[src/rtl/fft_pkg.sv]
// Shared definitions for the single-delay-feedback FFT controller.
//   DEF_LOG2N / DEF_N : default transform size (log2 and points)
//   state_t           : controller state encoding
package fft_pkg;

    localparam int DEF_LOG2N = 3;
    localparam int DEF_N     = 1 << DEF_LOG2N;

    typedef enum logic [1:0] {
        ST_IDLE   = 2'd0,
        ST_FILL   = 2'd1,
        ST_STREAM = 2'd2,
        ST_DRAIN  = 2'd3
    } state_t;

endpackage

[src/rtl/fft_sdf_ctrl_if.sv]
// Handshake/status bundle between the SDF controller and its environment.
//   start, in_valid       : frame arm and sample-present strobes (to controller)
//   sel[LOG2N-1:0]        : per-stage mux/demux select (bit s -> stage s)
//   out_valid, out_first  : result strobe and first-result-of-frame marker
//   out_idx[CW-1:0]       : frequency bin of the current result
//   busy, err             : not-idle flag, mid-frame gap pulse
// master = environment side, slave = controller side.
interface fft_sdf_ctrl_if #(
    parameter int LOG2N = 3,
    parameter int CW    = LOG2N
);
    logic             start;
    logic             in_valid;
    logic [LOG2N-1:0] sel;
    logic             out_valid;
    logic             out_first;
    logic [CW-1:0]    out_idx;
    logic             busy;
    logic             err;

    modport master (
        output start, in_valid,
        input  sel, out_valid, out_first, out_idx, busy, err
    );

    modport slave (
        input  start, in_valid,
        output sel, out_valid, out_first, out_idx, busy, err
    );
endinterface

[src/rtl/sel_delay_line.sv]
// Delays one bit of the sample counter by DEPTH advance steps to form a
// stage select. Shifts only while the pipeline advances; flush empties it.
//   clk, clear : clock, asynchronous active-low reset
//   en         : pipeline advances this cycle
//   flush      : synchronous clear when the frame is dropped / finished
//   d, q       : counter bit in, delayed select out
// DEPTH must be at least 1.
module sel_delay_line #(
    parameter int DEPTH = 1
) (
    input  logic clk,
    input  logic clear,
    input  logic en,
    input  logic flush,
    input  logic d,
    output logic q
);
    logic [DEPTH-1:0] tap_p;

    always_ff @(posedge clk or negedge clear) begin
        if (!clear) begin
            tap_p <= '0;
        end else if (flush) begin
            tap_p <= '0;
        end else if (en) begin
            tap_p[0] <= d;
            for (int i = 1; i < DEPTH; i++) begin
                tap_p[i] <= tap_p[i-1];
            end
        end
    end

    assign q = tap_p[DEPTH-1];
endmodule

[src/rtl/fft_sdf_ctrl.sv]
// Control for a radix-2 single-delay-feedback FFT of N = 2^LOG2N points.
// Tracks the input sample counter, derives the per-stage selects from
// delayed counter bits, and produces the output strobe, first-of-frame flag
// and bit-reversed output bin. Intended for LOG2N >= 2.
//   clk   : clock, rising edge
//   clear : asynchronous active-low reset
//   bus   : fft_sdf_ctrl_if slave (start, in_valid in; sel, out_valid,
//           out_first, out_idx, busy, err out)
module fft_sdf_ctrl
    import fft_pkg::*;
#(
    parameter int LOG2N = DEF_LOG2N,
    parameter int CW    = LOG2N
) (
    input logic           clk,
    input logic           clear,
    fft_sdf_ctrl_if.slave bus
);
    localparam int N = 1 << LOG2N;
    // Counter value of the last FILL sample; the next cycle streams.
    localparam logic [LOG2N-1:0] CNT_LAST = LOG2N'(N - 2);

    state_t           state;
    state_t           state_nxt;
    logic             armed;
    logic             armed_nxt;
    logic [LOG2N-1:0] cnt;
    logic [LOG2N-1:0] ocnt;
    logic             adv;
    logic             flush;
    logic             err_c;
    logic             out_vld;
    logic [LOG2N-1:0] sel_p;
    logic [LOG2N-1:0] idx_rev;

    function automatic logic [LOG2N-1:0] bit_rev(input logic [LOG2N-1:0] v);
        logic [LOG2N-1:0] r;
        for (int i = 0; i < LOG2N; i++) begin
            r[i] = v[LOG2N-1-i];
        end
        return r;
    endfunction

    always_ff @(posedge clk or negedge clear) begin
        if (!clear) begin
            state <= ST_IDLE;
            armed <= 1'b0;
            cnt   <= '0;
            ocnt  <= '0;
        end else begin
            state <= state_nxt;
            armed <= armed_nxt;
            if (flush) begin
                cnt <= '0;
            end else if (adv) begin
                cnt <= cnt + 1'b1;
            end
            if (flush) begin
                ocnt <= '0;
            end else if (out_vld) begin
                ocnt <= ocnt + 1'b1;
            end
        end
    end

    // The boundary gap cycle in STREAM already counts as the first drain
    // step, so DRAIN proper ends when the counter reaches N-2.
    always_comb begin
        state_nxt = state;
        armed_nxt = armed;
        adv       = 1'b0;
        flush     = 1'b0;
        err_c     = 1'b0;
        case (state)
            ST_IDLE: begin
                if (bus.in_valid && (bus.start || armed)) begin
                    adv       = 1'b1;
                    armed_nxt = 1'b0;
                    state_nxt = ST_FILL;
                end else if (bus.start) begin
                    armed_nxt = 1'b1;
                end
            end
            ST_FILL: begin
                if (bus.in_valid) begin
                    adv = 1'b1;
                    if (cnt == CNT_LAST) begin
                        state_nxt = ST_STREAM;
                    end
                end else begin
                    err_c     = 1'b1;
                    flush     = 1'b1;
                    state_nxt = ST_IDLE;
                end
            end
            ST_STREAM: begin
                if (bus.in_valid) begin
                    adv = 1'b1;
                end else if (cnt == '0) begin
                    adv       = 1'b1;
                    state_nxt = ST_DRAIN;
                end else begin
                    err_c     = 1'b1;
                    flush     = 1'b1;
                    state_nxt = ST_IDLE;
                end
            end
            ST_DRAIN: begin
                if (cnt == CNT_LAST) begin
                    flush     = 1'b1;
                    state_nxt = ST_IDLE;
                end else begin
                    adv = 1'b1;
                end
            end
            default: begin
                flush     = 1'b1;
                state_nxt = ST_IDLE;
            end
        endcase
    end

    // Stage 0 has no delay; stage s sees the counter N - 2^(LOG2N-s) steps late.
    assign sel_p[0] = cnt[LOG2N-1];

    for (genvar s = 1; s < LOG2N; s++) begin : g_stage
        sel_delay_line #(
            .DEPTH(N - (1 << (LOG2N - s)))
        ) u_sel_dly (
            .clk  (clk),
            .clear(clear),
            .en   (adv),
            .flush(flush),
            .d    (cnt[LOG2N-1-s]),
            .q    (sel_p[s])
        );
    end

    assign out_vld       = (state == ST_STREAM) || (state == ST_DRAIN);
    assign idx_rev       = bit_rev(ocnt);
    assign bus.sel       = sel_p;
    assign bus.out_valid = out_vld;
    assign bus.out_first = out_vld && (ocnt == '0);
    assign bus.out_idx   = CW'(idx_rev);
    assign bus.busy      = (state != ST_IDLE);
    assign bus.err       = err_c;
endmodule

[src/flat_wrapper.sv]
// flat-port wrapper written by rule: the top's interface ports become plain ports
module fft_sdf_ctrl_flat import fft_pkg::*;
#(
    parameter int LOG2N = DEF_LOG2N,
    parameter int CW    = LOG2N
)
  (clk, clear, bus_start, bus_in_valid, bus_sel, bus_out_valid, bus_out_first, bus_out_idx, bus_busy, bus_err);
  fft_sdf_ctrl_if #(.LOG2N(LOG2N), .CW(CW)) bus_i ();
  input logic clk;
  input logic clear;
  input wire logic [$bits(bus_i.start)-1:0] bus_start;
  input wire logic [$bits(bus_i.in_valid)-1:0] bus_in_valid;
  output wire logic [$bits(bus_i.sel)-1:0] bus_sel;
  output wire logic [$bits(bus_i.out_valid)-1:0] bus_out_valid;
  output wire logic [$bits(bus_i.out_first)-1:0] bus_out_first;
  output wire logic [$bits(bus_i.out_idx)-1:0] bus_out_idx;
  output wire logic [$bits(bus_i.busy)-1:0] bus_busy;
  output wire logic [$bits(bus_i.err)-1:0] bus_err;
  assign bus_i.start = bus_start;
  assign bus_i.in_valid = bus_in_valid;
  assign bus_sel = bus_i.sel;
  assign bus_out_valid = bus_i.out_valid;
  assign bus_out_first = bus_i.out_first;
  assign bus_out_idx = bus_i.out_idx;
  assign bus_busy = bus_i.busy;
  assign bus_err = bus_i.err;
  fft_sdf_ctrl #(.LOG2N(LOG2N), .CW(CW)) u_core (.clk(clk), .clear(clear), .bus(bus_i));
endmodule
[config.mk]
export PLATFORM = asap7
export DESIGN_NAME = fft_sdf_ctrl_flat
export DESIGN_NICKNAME = d
export VERILOG_FILES = /design/src/rtl/fft_pkg.sv /design/src/rtl/fft_sdf_ctrl_if.sv /design/src/rtl/sel_delay_line.sv /design/src/rtl/fft_sdf_ctrl.sv /design/src/flat_wrapper.sv
export SDC_FILE = /design/constraint.sdc
export NUM_CORES = 1
export LEC_CHECK = 0
export BUFFER_PORTS_ARGS = -buffer_cell BUFx4_ASAP7_75t_R
export CELL_PAD_IN_SITES_DETAIL_PLACEMENT = 0
export CELL_PAD_IN_SITES_GLOBAL_PLACEMENT = 1
export CORE_AREA = 1 1 7.2 7.4
export CORNER = TC
export DETAILED_ROUTE_END_ITERATION = 8
export DIE_AREA = 0 0 8.2 8.4
export PLACE_DENSITY_LB_ADDON = 0.1
export SLEW_MARGIN = 40
export SYNTH_ARGS = -nofsm -noshare
export SYNTH_HDL_FRONTEND = slang
export SYNTH_SLANG_ARGS = --single-unit
[constraint.sdc]
# times in ps, capacitances in fF
create_clock -name clk -period 239 [get_ports clk]
set_clock_uncertainty 20 [all_clocks]
set_input_delay 23.9 -clock clk [delete_from_list [all_inputs] [get_ports clk]]
set_output_delay 23.9 -clock clk [all_outputs]
set_load 5 [all_outputs]
# After elaboration in Yosys (flattened, before gate mapping)
# Index checks and enable logic that the tools add are counted.
[word_totals]
register_bits = 19
ramBits = 0
latch_bits = 0
rom_bits = 0
memories = 0
[op_classes]
n_lt_le_gt_ge = 0
shift = 0
n_reduce_logical = 13
n_mul = 0
div = 0
add_sub_neg = 2
eq_ne = 8
mux = 29
n_bitwise = 0
[ops]
columns = ["op", "count"]
rows = [
  ["$mux W2", 6],
  ["$mux W3", 4],
  ["$mux W6", 2],
  ["$mux W1", 11],
  ["$mux W4", 2],
  ["$pmux W2 S4", 1],
  ["$reduce_bool A2 Y1", 4],
  ["$add A3 B1 Y3 const B", 2],
  ["$logic_not A3 Y1", 2],
  ["$eq A2 B2 Y1 const B", 2],
  ["$ne A2 B1 Y1 const B", 2],
  ["$pmux W1 S4", 1],
  ["$reduce_and A4 Y1", 1],
  ["$eq A3 B3 Y1 const B", 1],
  ["$ne A3 B2 Y1 const B", 1],
  ["$pmux W1 S3", 1],
  ["$eq A2 B1 Y1 const B", 1],
  ["$logic_and A1 B1 Y1", 2],
  ["$logic_not A2 Y1", 1],
  ["$logic_or A1 B1 Y1", 2],
  ["$ne A2 B2 Y1 const B", 1],
  ["$pmux W1 S2", 1],
  ["$reduce_and A2 Y1", 1],
]

# Longest topological paths before layout
# Gate-level depths: netlist (run 1).
[logic_depth]
word_depth = 6
depth_mapped = 7
depth_no_buf = 5

# Cells and area by module
# Synthesis (run 1) repeated with hierarchy kept, for this count alone.
[unflattened]
cells_unflattened = 110
hier_area_um2 = 15.149
[modules_own_cells]
columns = ["mod", "cells_each", "area_per_inst_um2", "seq_area_each_um2", "instances"]
rows = [
  ["fft_sdf_ctrl", 64, 8.354, 3.412, 1],
  ["sel_delay_line (u_core.g_stage[2].u_sel_dly)", 27, 4.024, 2.274, 1],
  ["sel_delay_line (u_core.g_stage[1].u_sel_dly)", 19, 2.770, 1.516, 1],
]

# Worst setup path after synthesis (run 1)
# Ideal clock, no wire load.
[synth_path]
path_kind = "register -> register"
start = "register u_core.state[1]"
end = "register u_core.cnt[2]"
arrival_ps = 201.2
stages_incl_launch_ff = 7
required_time_ps = 199.3
path_slack_ps = -1.9
cell_sequence = "DFFASRHQNx1 -> BUFx6f -> NAND2x2 -> OR2x2 -> BUFx6f -> AO21x1 -> AND3x2"
[synth_between]
elab_chain_len = 3
word_cells_on_any_way = 8
[synth_lines]
columns = ["element", "line_no", "text"]
rows = [
  ["start: declaration", "fft_sdf_ctrl.sv:23", "state_t state;"],
  ["start signal: assignment", "fft_sdf_ctrl.sv:51", "state <= state_nxt;"],
  ["$eq A2 B2 Y1 (tied with other cells)", "fft_sdf_ctrl.sv:74", "case (state)"],
  ["$pmux W1 S4 or $pmux W1 S3 (tied branches)", "fft_sdf_ctrl.sv:74", ""],
  ["$reduce_bool A2 Y1 (no line) or $mux W3 (tied branches)", "n/a", ""],
  ["end signal: assignment", "fft_sdf_ctrl.sv:56", "cnt <= cnt + 1'b1;"],
  ["end: declaration", "fft_sdf_ctrl.sv:27", "logic [LOG2N-1:0] cnt;"],
]
# Several ways; a longest one is shown, not always the timed one.
# A chain may end at the register's enable or synchronous reset.

# Worst setup path in the final report (run 1)
[layout_path]
start = "register u_core.state[0]"
end = "output bus_err"
[layout_between]
elab_chain_len = 2
word_cells_on_any_way = 3
[layout_lines]
columns = ["element", "line_no", "text"]
rows = [
  ["$eq A2 B2 Y1 or $eq A2 B1 Y1 (tied branches)", "fft_sdf_ctrl.sv:74", ""],
  ["$pmux W1 S2 (*)", "fft_sdf_ctrl.sv:74", ""],
  ["end: declaration", "flat_wrapper.sv:18", "output wire logic [$bits(bus_i.err)-1:0] bus_err;"],
]
# Every way passes the cells marked *; elsewhere a longest branch is shown, timed or not.

==> results of run 1 <==
power breakdown:
| part | switching [mW] | internal [mW] |
|---|---|---|
| registers | 0.0259 | 0.132 |
| clock network | 0.0325 | 0.0151 |
| logic | 0.215 | 0.235 |
| total | 0.273 | 0.383 |
path summary, 6_finish.rpt:
path	cells after the start	slack, ps	endpoint
max in group asynchronous	4	162	u_core.cnt[0]
max reg2reg	6	-17	u_core.cnt[2]
max	6	-36	bus_err
min in group clk	4	13	u_core.state[1]
min	4	11	u_core.g_stage[1].u_sel_dly.tap_p[2]
min reg2reg	1	34	u_core.g_stage[1].u_sel_dly.tap_p[1]
through the flow:
| stage | area [um^2] | setup slack (ps) | total power, mW |
|---|---|---|---|
| floorplan | 16.21 | 0.4505 | 0.4535 |
| global route | 21.67 | -47.40 | 0.6801 |
| CTS | 21.26 | -34.81 | 0.6365 |
| detailed placement | 19.41 | -5.832 | 0.5320 |
| global placement | 19.41 | -7.153 | 0.5295 |
| finish | 21.67 | -35.92 | 0.6563 |
state kept, by name, indices dropped and copies added, names as in the netlist:
| name | flops |
|---|---|
| u_core.armed | 1 |
| u_core.g_stage.u_sel_dly.tap_p | 10 |
| u_core.ocnt | 3 |
| u_core.state | 2 |
| u_core.cnt | 3 |
Yosys cell counts, types with 2 or more instances:
| master | n | area (um^2) |
|---|---|---|
| OR3x1 | 3 | 0.2624 |
| AND4x1 | 2 | 0.2041 |
| OR2x2 | 9 | 0.7873 |
| BUFx2 | 2 | 0.1458 |
| OA21x2 | 3 | 0.3062 |
| BUFx4f | 2 | 0.2333 |
| NOR2x1 | 3 | 0.2624 |
| AND3x1 | 7 | 0.6124 |
| BUFx6f | 4 | 0.5832 |
| AND2x2 | 5 | 0.4374 |
| NAND2x1 | 5 | 0.4374 |
| OAI22x1 | 11 | 1.604 |
| INVx1 | 11 | 0.4811 |
| DFFASRHQNx1 | 19 | 7.203 |
| AO21x1 | 7 | 0.6124 |
worst register-to-register path, stage delays in order (launching register included):
cell         delay, ps
DFFASRHQNx1         73
BUFx6f              26
BUFx6f              19
NAND2x1             12
AO22x2              26
OA21x2              31
AND3x2              32
area by class of cell:
cell class	count	area [um^2]
timing repair buffer	43	4.418
tie	19	0.8311
fill	211	16.56
tap	46	1.341
clock buffer	3	0.2187
clock inverter	1	0.08748
inverter	13	0.6561
multi-input combinational	64	6.911
sequential	19	7.203
repair_timing:
action | in CTS | in global routing
hold buffers | 5 | 0
gates cloned | 1 | 1
endpoints found under the setup margin | 18 | 22
hold endpoints to repair | 21 | 0
setup buffers | 7 | 1
gates resized for setup | 13 | 7
pin swaps | 16 | 10
kinds of logic (layout without fill, tap and decap cells):
logic type / after synthesis / count (layout) / share of synthesized area (%)
other: 1 / 19 / 0.2841
buffers and inverters: 21 / 60 / 10.32
flip-flops: 19 / 19 / 46.78
AO/OA/AOI/OAI: 24 / 24 / 18.75
XOR/XNOR: 2 / 2 / 2.083
AND/OR/NAND/NOR: 37 / 38 / 21.78
layer usage:
metal | GRT usage, % | wire (um) | part of all wire [%]
M2 | 12.44 | 118 | 42
M3 | 10.41 | 136 | 48
M4 | 1.681 | 20 | 7.0
M5 | 1.809 | 8 | 2.8
M6 | 0 | 0 | 0
M7 | 0 | 0 | 0
==> impl_metrics.toml, run 1 <==
[critical_path]
slowest_stage = "DFFASRHQNx1"
crit_arrival_ps = 231
crit_buf_inv = 4
setup.worst_path.start = "u_core.state[0]"
path_delay_family = "flip-flops"
start_kind = "register"
cpPeakStageDelay_ps = 73
required_ps = 195
path_max_fanout = 2
cp-end-kind = "output pin"
critPathMostFrequentCell = "BUFx3"
crit_type = "reg2out"
r2r-start = "u_core.state[0]"
crit_chain = "BUFx3, INVx2, BUFx3, AO21x1, AND2x2, BUFx6f"

[detailed_routing]
via_per_inst = 5.264
vias = 1095
initialDrtViolationCount = 38
drc = 0
ant_nets = 0
dr.pass1.iters = 3
wl_um = 284
drt-wirelength-per-cell_um = 1.365

[run_status]
status = "finished with violations"
violations = "negative setup slack"

[die]
io_pins = 14
rows = 23
die-area_um2 = 68.88
die_x_um = 8.200
core_um2 = 38.23
start_util_pct = 40.27
die_y_um = 8.400

[clock_network]
tritoncts = "done"
htree_num_levels = 1
clock-root-buffer = "BUFx2"
clk_path_buf_depth = 2
cts.sink_count = 19
insertion_delay_ps = 49
cts_buffers = 3
cts.clk_slew.worst_paths_ps = 40

[logic_synthesis]
yosys_most_used_dff = "DFFASRHQNx1"
synth_warnings = 1
syn_area_um2 = 15.40
synth-seq-cells = 19
async_flop_share_pct = 100.0
seq_area_frac_synth_pct = 46.78
synth.distinct_cells = 26
avgSynthCellArea_um2 = 0.1480
syn-instance-count = 104

[timing]
fin_crit_ps = 274.9
fin_setup_tns_ps = -230.8
fmax_mhz = 3637
worst_slack_ps = -35.92
worst_slew_pin_slew_ps = 82.57
final_max_slew_viol_count = 0
hold_viol = 0
rsz0062_at_grt = "true"
slew_headroom_pct = 74.20
fin_worst_hold_slack_ps = 10.73
finalCritPeriodShare_pct = 115.0
setup_viol = 19

[final_layout]
final_cell_mix = "DFFASRHQNx1 (19), TIEHIx1 (19), BUFx3 (18)"
fin_nets = 167
antenna_cells = 0
area_growth_pct = 40.72
final_cells = 208
postLayoutCoreUtil_pct = 56.67
drive_gt1_share_pct = 47.53

[power_and_ir_drop]
ir_worst_vdd_mv = 8.291
power_density_nw_per_um2 = 30290
p_leak_nw = 17.02

[run]
cap_violations = 0

[place]
dpl.cell_count = 189
io_buffer_count = 13
globalplace.congestion = 0.4740
hpwl_um = 199

[global_routing]
grt_usage_pct = 5.370
grt_pass1_vias = 1056
grt_pass1_wl_um = 463
grt_max_degree = 20
grt_overflow = 0

[hold_path]
hold_class = "in2async"
Note: power is estimated with default switching activity, not from simulation.
==> run 2, diff against run 1 <==
--- a/config.mk
+++ b/config.mk
@@ -5,14 +5,15 @@
 export SDC_FILE = /design/constraint.sdc
 export NUM_CORES = 1
 export LEC_CHECK = 0
-export BUFFER_PORTS_ARGS = -buffer_cell BUFx4_ASAP7_75t_R
 export CELL_PAD_IN_SITES_DETAIL_PLACEMENT = 0
 export CELL_PAD_IN_SITES_GLOBAL_PLACEMENT = 1
-export CORE_AREA = 1 1 7.2 7.4
+export CORE_AREA = 1 1 7 7.2
 export CORNER = TC
 export DETAILED_ROUTE_END_ITERATION = 8
-export DIE_AREA = 0 0 8.2 8.4
+export DIE_AREA = 0 0 8 8.2
+export DONT_BUFFER_PORTS = 1
 export PLACE_DENSITY_LB_ADDON = 0.1
+export SKIP_CTS_REPAIR_TIMING = 1
 export SLEW_MARGIN = 40
 export SYNTH_ARGS = -nofsm -noshare
 export SYNTH_HDL_FRONTEND = slang
==> run 2 against run 1 <==
Against the previous run:
- the flow still finishes with violations (negative setup slack)
- utilization grew 0.39 points
- worst setup slack worse by 19 ps
- sequential cell count did not move
- clock-buffer cell count is 1 higher
- combinational power is 14% lower
- routed wire length down 1.4%
- global-route usage is 0.11 points lower
- critical path depth fell by 1
- sequential share of layout area grew 2.5 points
- register-to-register slack better by 8 ps
- final cell count is 7.2% lower
- first-iteration DRC count fell by 42%
- critical endpoint unchanged
==> impl_metrics.toml, run 2 (synthesis gave the netlist of run 1 again) <==
[detailed_routing]
drc = 0
wl_m2_um = 115
via_per_inst = 5.342
dr.pass1.iters = 3
wl_um = 280
m4_length_um = 18
drt-wirelength-per-cell_um = 1.451
vias = 1031
ant_nets = 0
initialDrtViolationCount = 22
m3_length_um = 141

[die]
start_util_pct = 43.63
die_x_um = 8
io_pins = 14
rows = 22
core_um2 = 35.28
die_y_um = 8.200
die-area_um2 = 65.60

[clock_network]
insertion_delay_ps = 46
clock-root-buffer = "BUFx2"
htree_num_levels = 1
cts.clk_slew.worst_paths_ps = 34
tritoncts = "done"
clk_path_buf_depth = 2
cts_buffers = 3
cts.sink_count = 19

[global_routing]
grt_usage_pct = 5.265
grt_overflow = 0
grt_pass1_wl_um = 444
grt_max_degree = 20
grt_pass1_vias = 993

[timing]
final_max_slew_viol_count = 0
worst_slew_pin_slew_ps = 84.76
setup_viol = 19
fin_crit_ps = 294.2
fin_setup_tns_ps = -201.5
rsz0062_at_grt = "true"
slew_headroom_pct = 73.51
hold_viol = 0
fmax_mhz = 3399
finalCritPeriodShare_pct = 123.1
worst_slack_ps = -55.18

[critical_path]
cp-end-kind = "output pin"
start_kind = "register"
slowest_stage = "DFFASRHQNx1"
required_ps = 195
crit_type = "reg2out"
crit_chain = "BUFx3, AND3x1, NOR2x1, AO21x1, AND2x4"
crit_arrival_ps = 250
path_max_fanout = 5
cpPeakStageDelay_ps = 85

[run]
cap_violations = 0

[run_status]
violations = "negative setup slack"
status = "finished with violations"

[place]
globalplace.congestion = 0.5144
io_buffer_count = 0
hpwl_um = 196.9
dpl.cell_count = 173
placed_cell_area_um2 = 17.93

[hold_path]
hold_class = "in2reg"

[final_layout]
area_growth_pct = 30.78
postLayoutCoreUtil_pct = 57.07
drive_gt1_share_pct = 42.28
regMostFlops = "u_core.g_stage.u_sel_dly.tap_p"
reg_top3 = "u_core.g_stage.u_sel_dly.tap_p x10, u_core.cnt x3, u_core.ocnt x3"
final_cells = 193
final_cell_mix = "DFFASRHQNx1 (19), TIEHIx1 (19), BUFx3 (16)"
fin_nets = 154
fillCellCount = 194
largest_reg_flops = 10
stdcell_area_um2 = 20.14
antenna_cells = 0

[power_and_ir_drop]
p_leak_nw = 14.93
design_power_total_uw = 612.6
power_density_nw_per_um2 = 30430
ir_worst_vdd_mv = 6.148
[run 2: cell count changes in the layout (fill, tap and decap cells not counted), moves of 2 or more]
cell,before,now
BUFx4f,3,1
BUFx2,8,11
BUFx3,18,16
BUFx4,8,0
BUFx6f,9,6
[run 2: routing by layer]
metal	track usage, %	share of wire, %	up-vias
M4	1.904	6.4	7
M2	11.80	41	570
M5	1.983	1.4	0
M1	-	-	413
M7	0	0	-
M6	0	0	0
M3	10.17	50	41
[run 2: final timing paths]
path                                                        end                                  from  slack, ps  depth (start not counted)
min in group asynchronous                        u_core.ocnt[1]                                 clear          8                          4
max in group asynchronous  u_core.g_stage[1].u_sel_dly.tap_p[1]                                 clear        164                          4
min                                             u_core.state[0]                          bus_in_valid      0.002                          3
min reg2reg                u_core.g_stage[2].u_sel_dly.tap_p[2]  u_core.g_stage[2].u_sel_dly.tap_p[2]         34                          1
max                                                     bus_err                         u_core.cnt[0]        -55                          5
max reg2reg                u_core.g_stage[2].u_sel_dly.tap_p[0]                       u_core.state[0]         -9                          6
[run 2: cell type report]
cell class / count / area [um^2] / share of cell area (%)
clock buffer: 4 / 0.4228 / 2.100
inverter: 13 / 0.6415 / 3.186
multi-input combinational: 63 / 6.780 / 33.67
sequential: 19 / 7.203 / 35.77
tap: 44 / 1.283 / 6.372
tie: 19 / 0.8311 / 4.127
timing repair buffer: 31 / 2.974 / 14.77
[run 2: worst max-delay path, delay by kind of cell (launching register included)]
kind / cells / cell delay, ps
buf+inv: 1 / 31
flops: 1 / 85
simple gates: 3 / 62
compound gates: 1 / 25
[run 2: where the power goes]
part           leakage [nW]  internal [mW]  total [mW]  switching (mW)
sequential             2.97          0.132       0.165          0.0328
clock                 0.512         0.0305      0.0604          0.0300
combinational          11.4          0.193       0.387           0.194
[run 2: through the flow]
step                hold WS (ps)  worst slack [ps]
finish                  0.001950            -55.18
detailed placement        -16.89            -4.939
global route              0.9348            -62.84
global placement          -16.94           -0.8717
CTS                       -72.60            -59.59
floorplan                 -17.26            0.4505
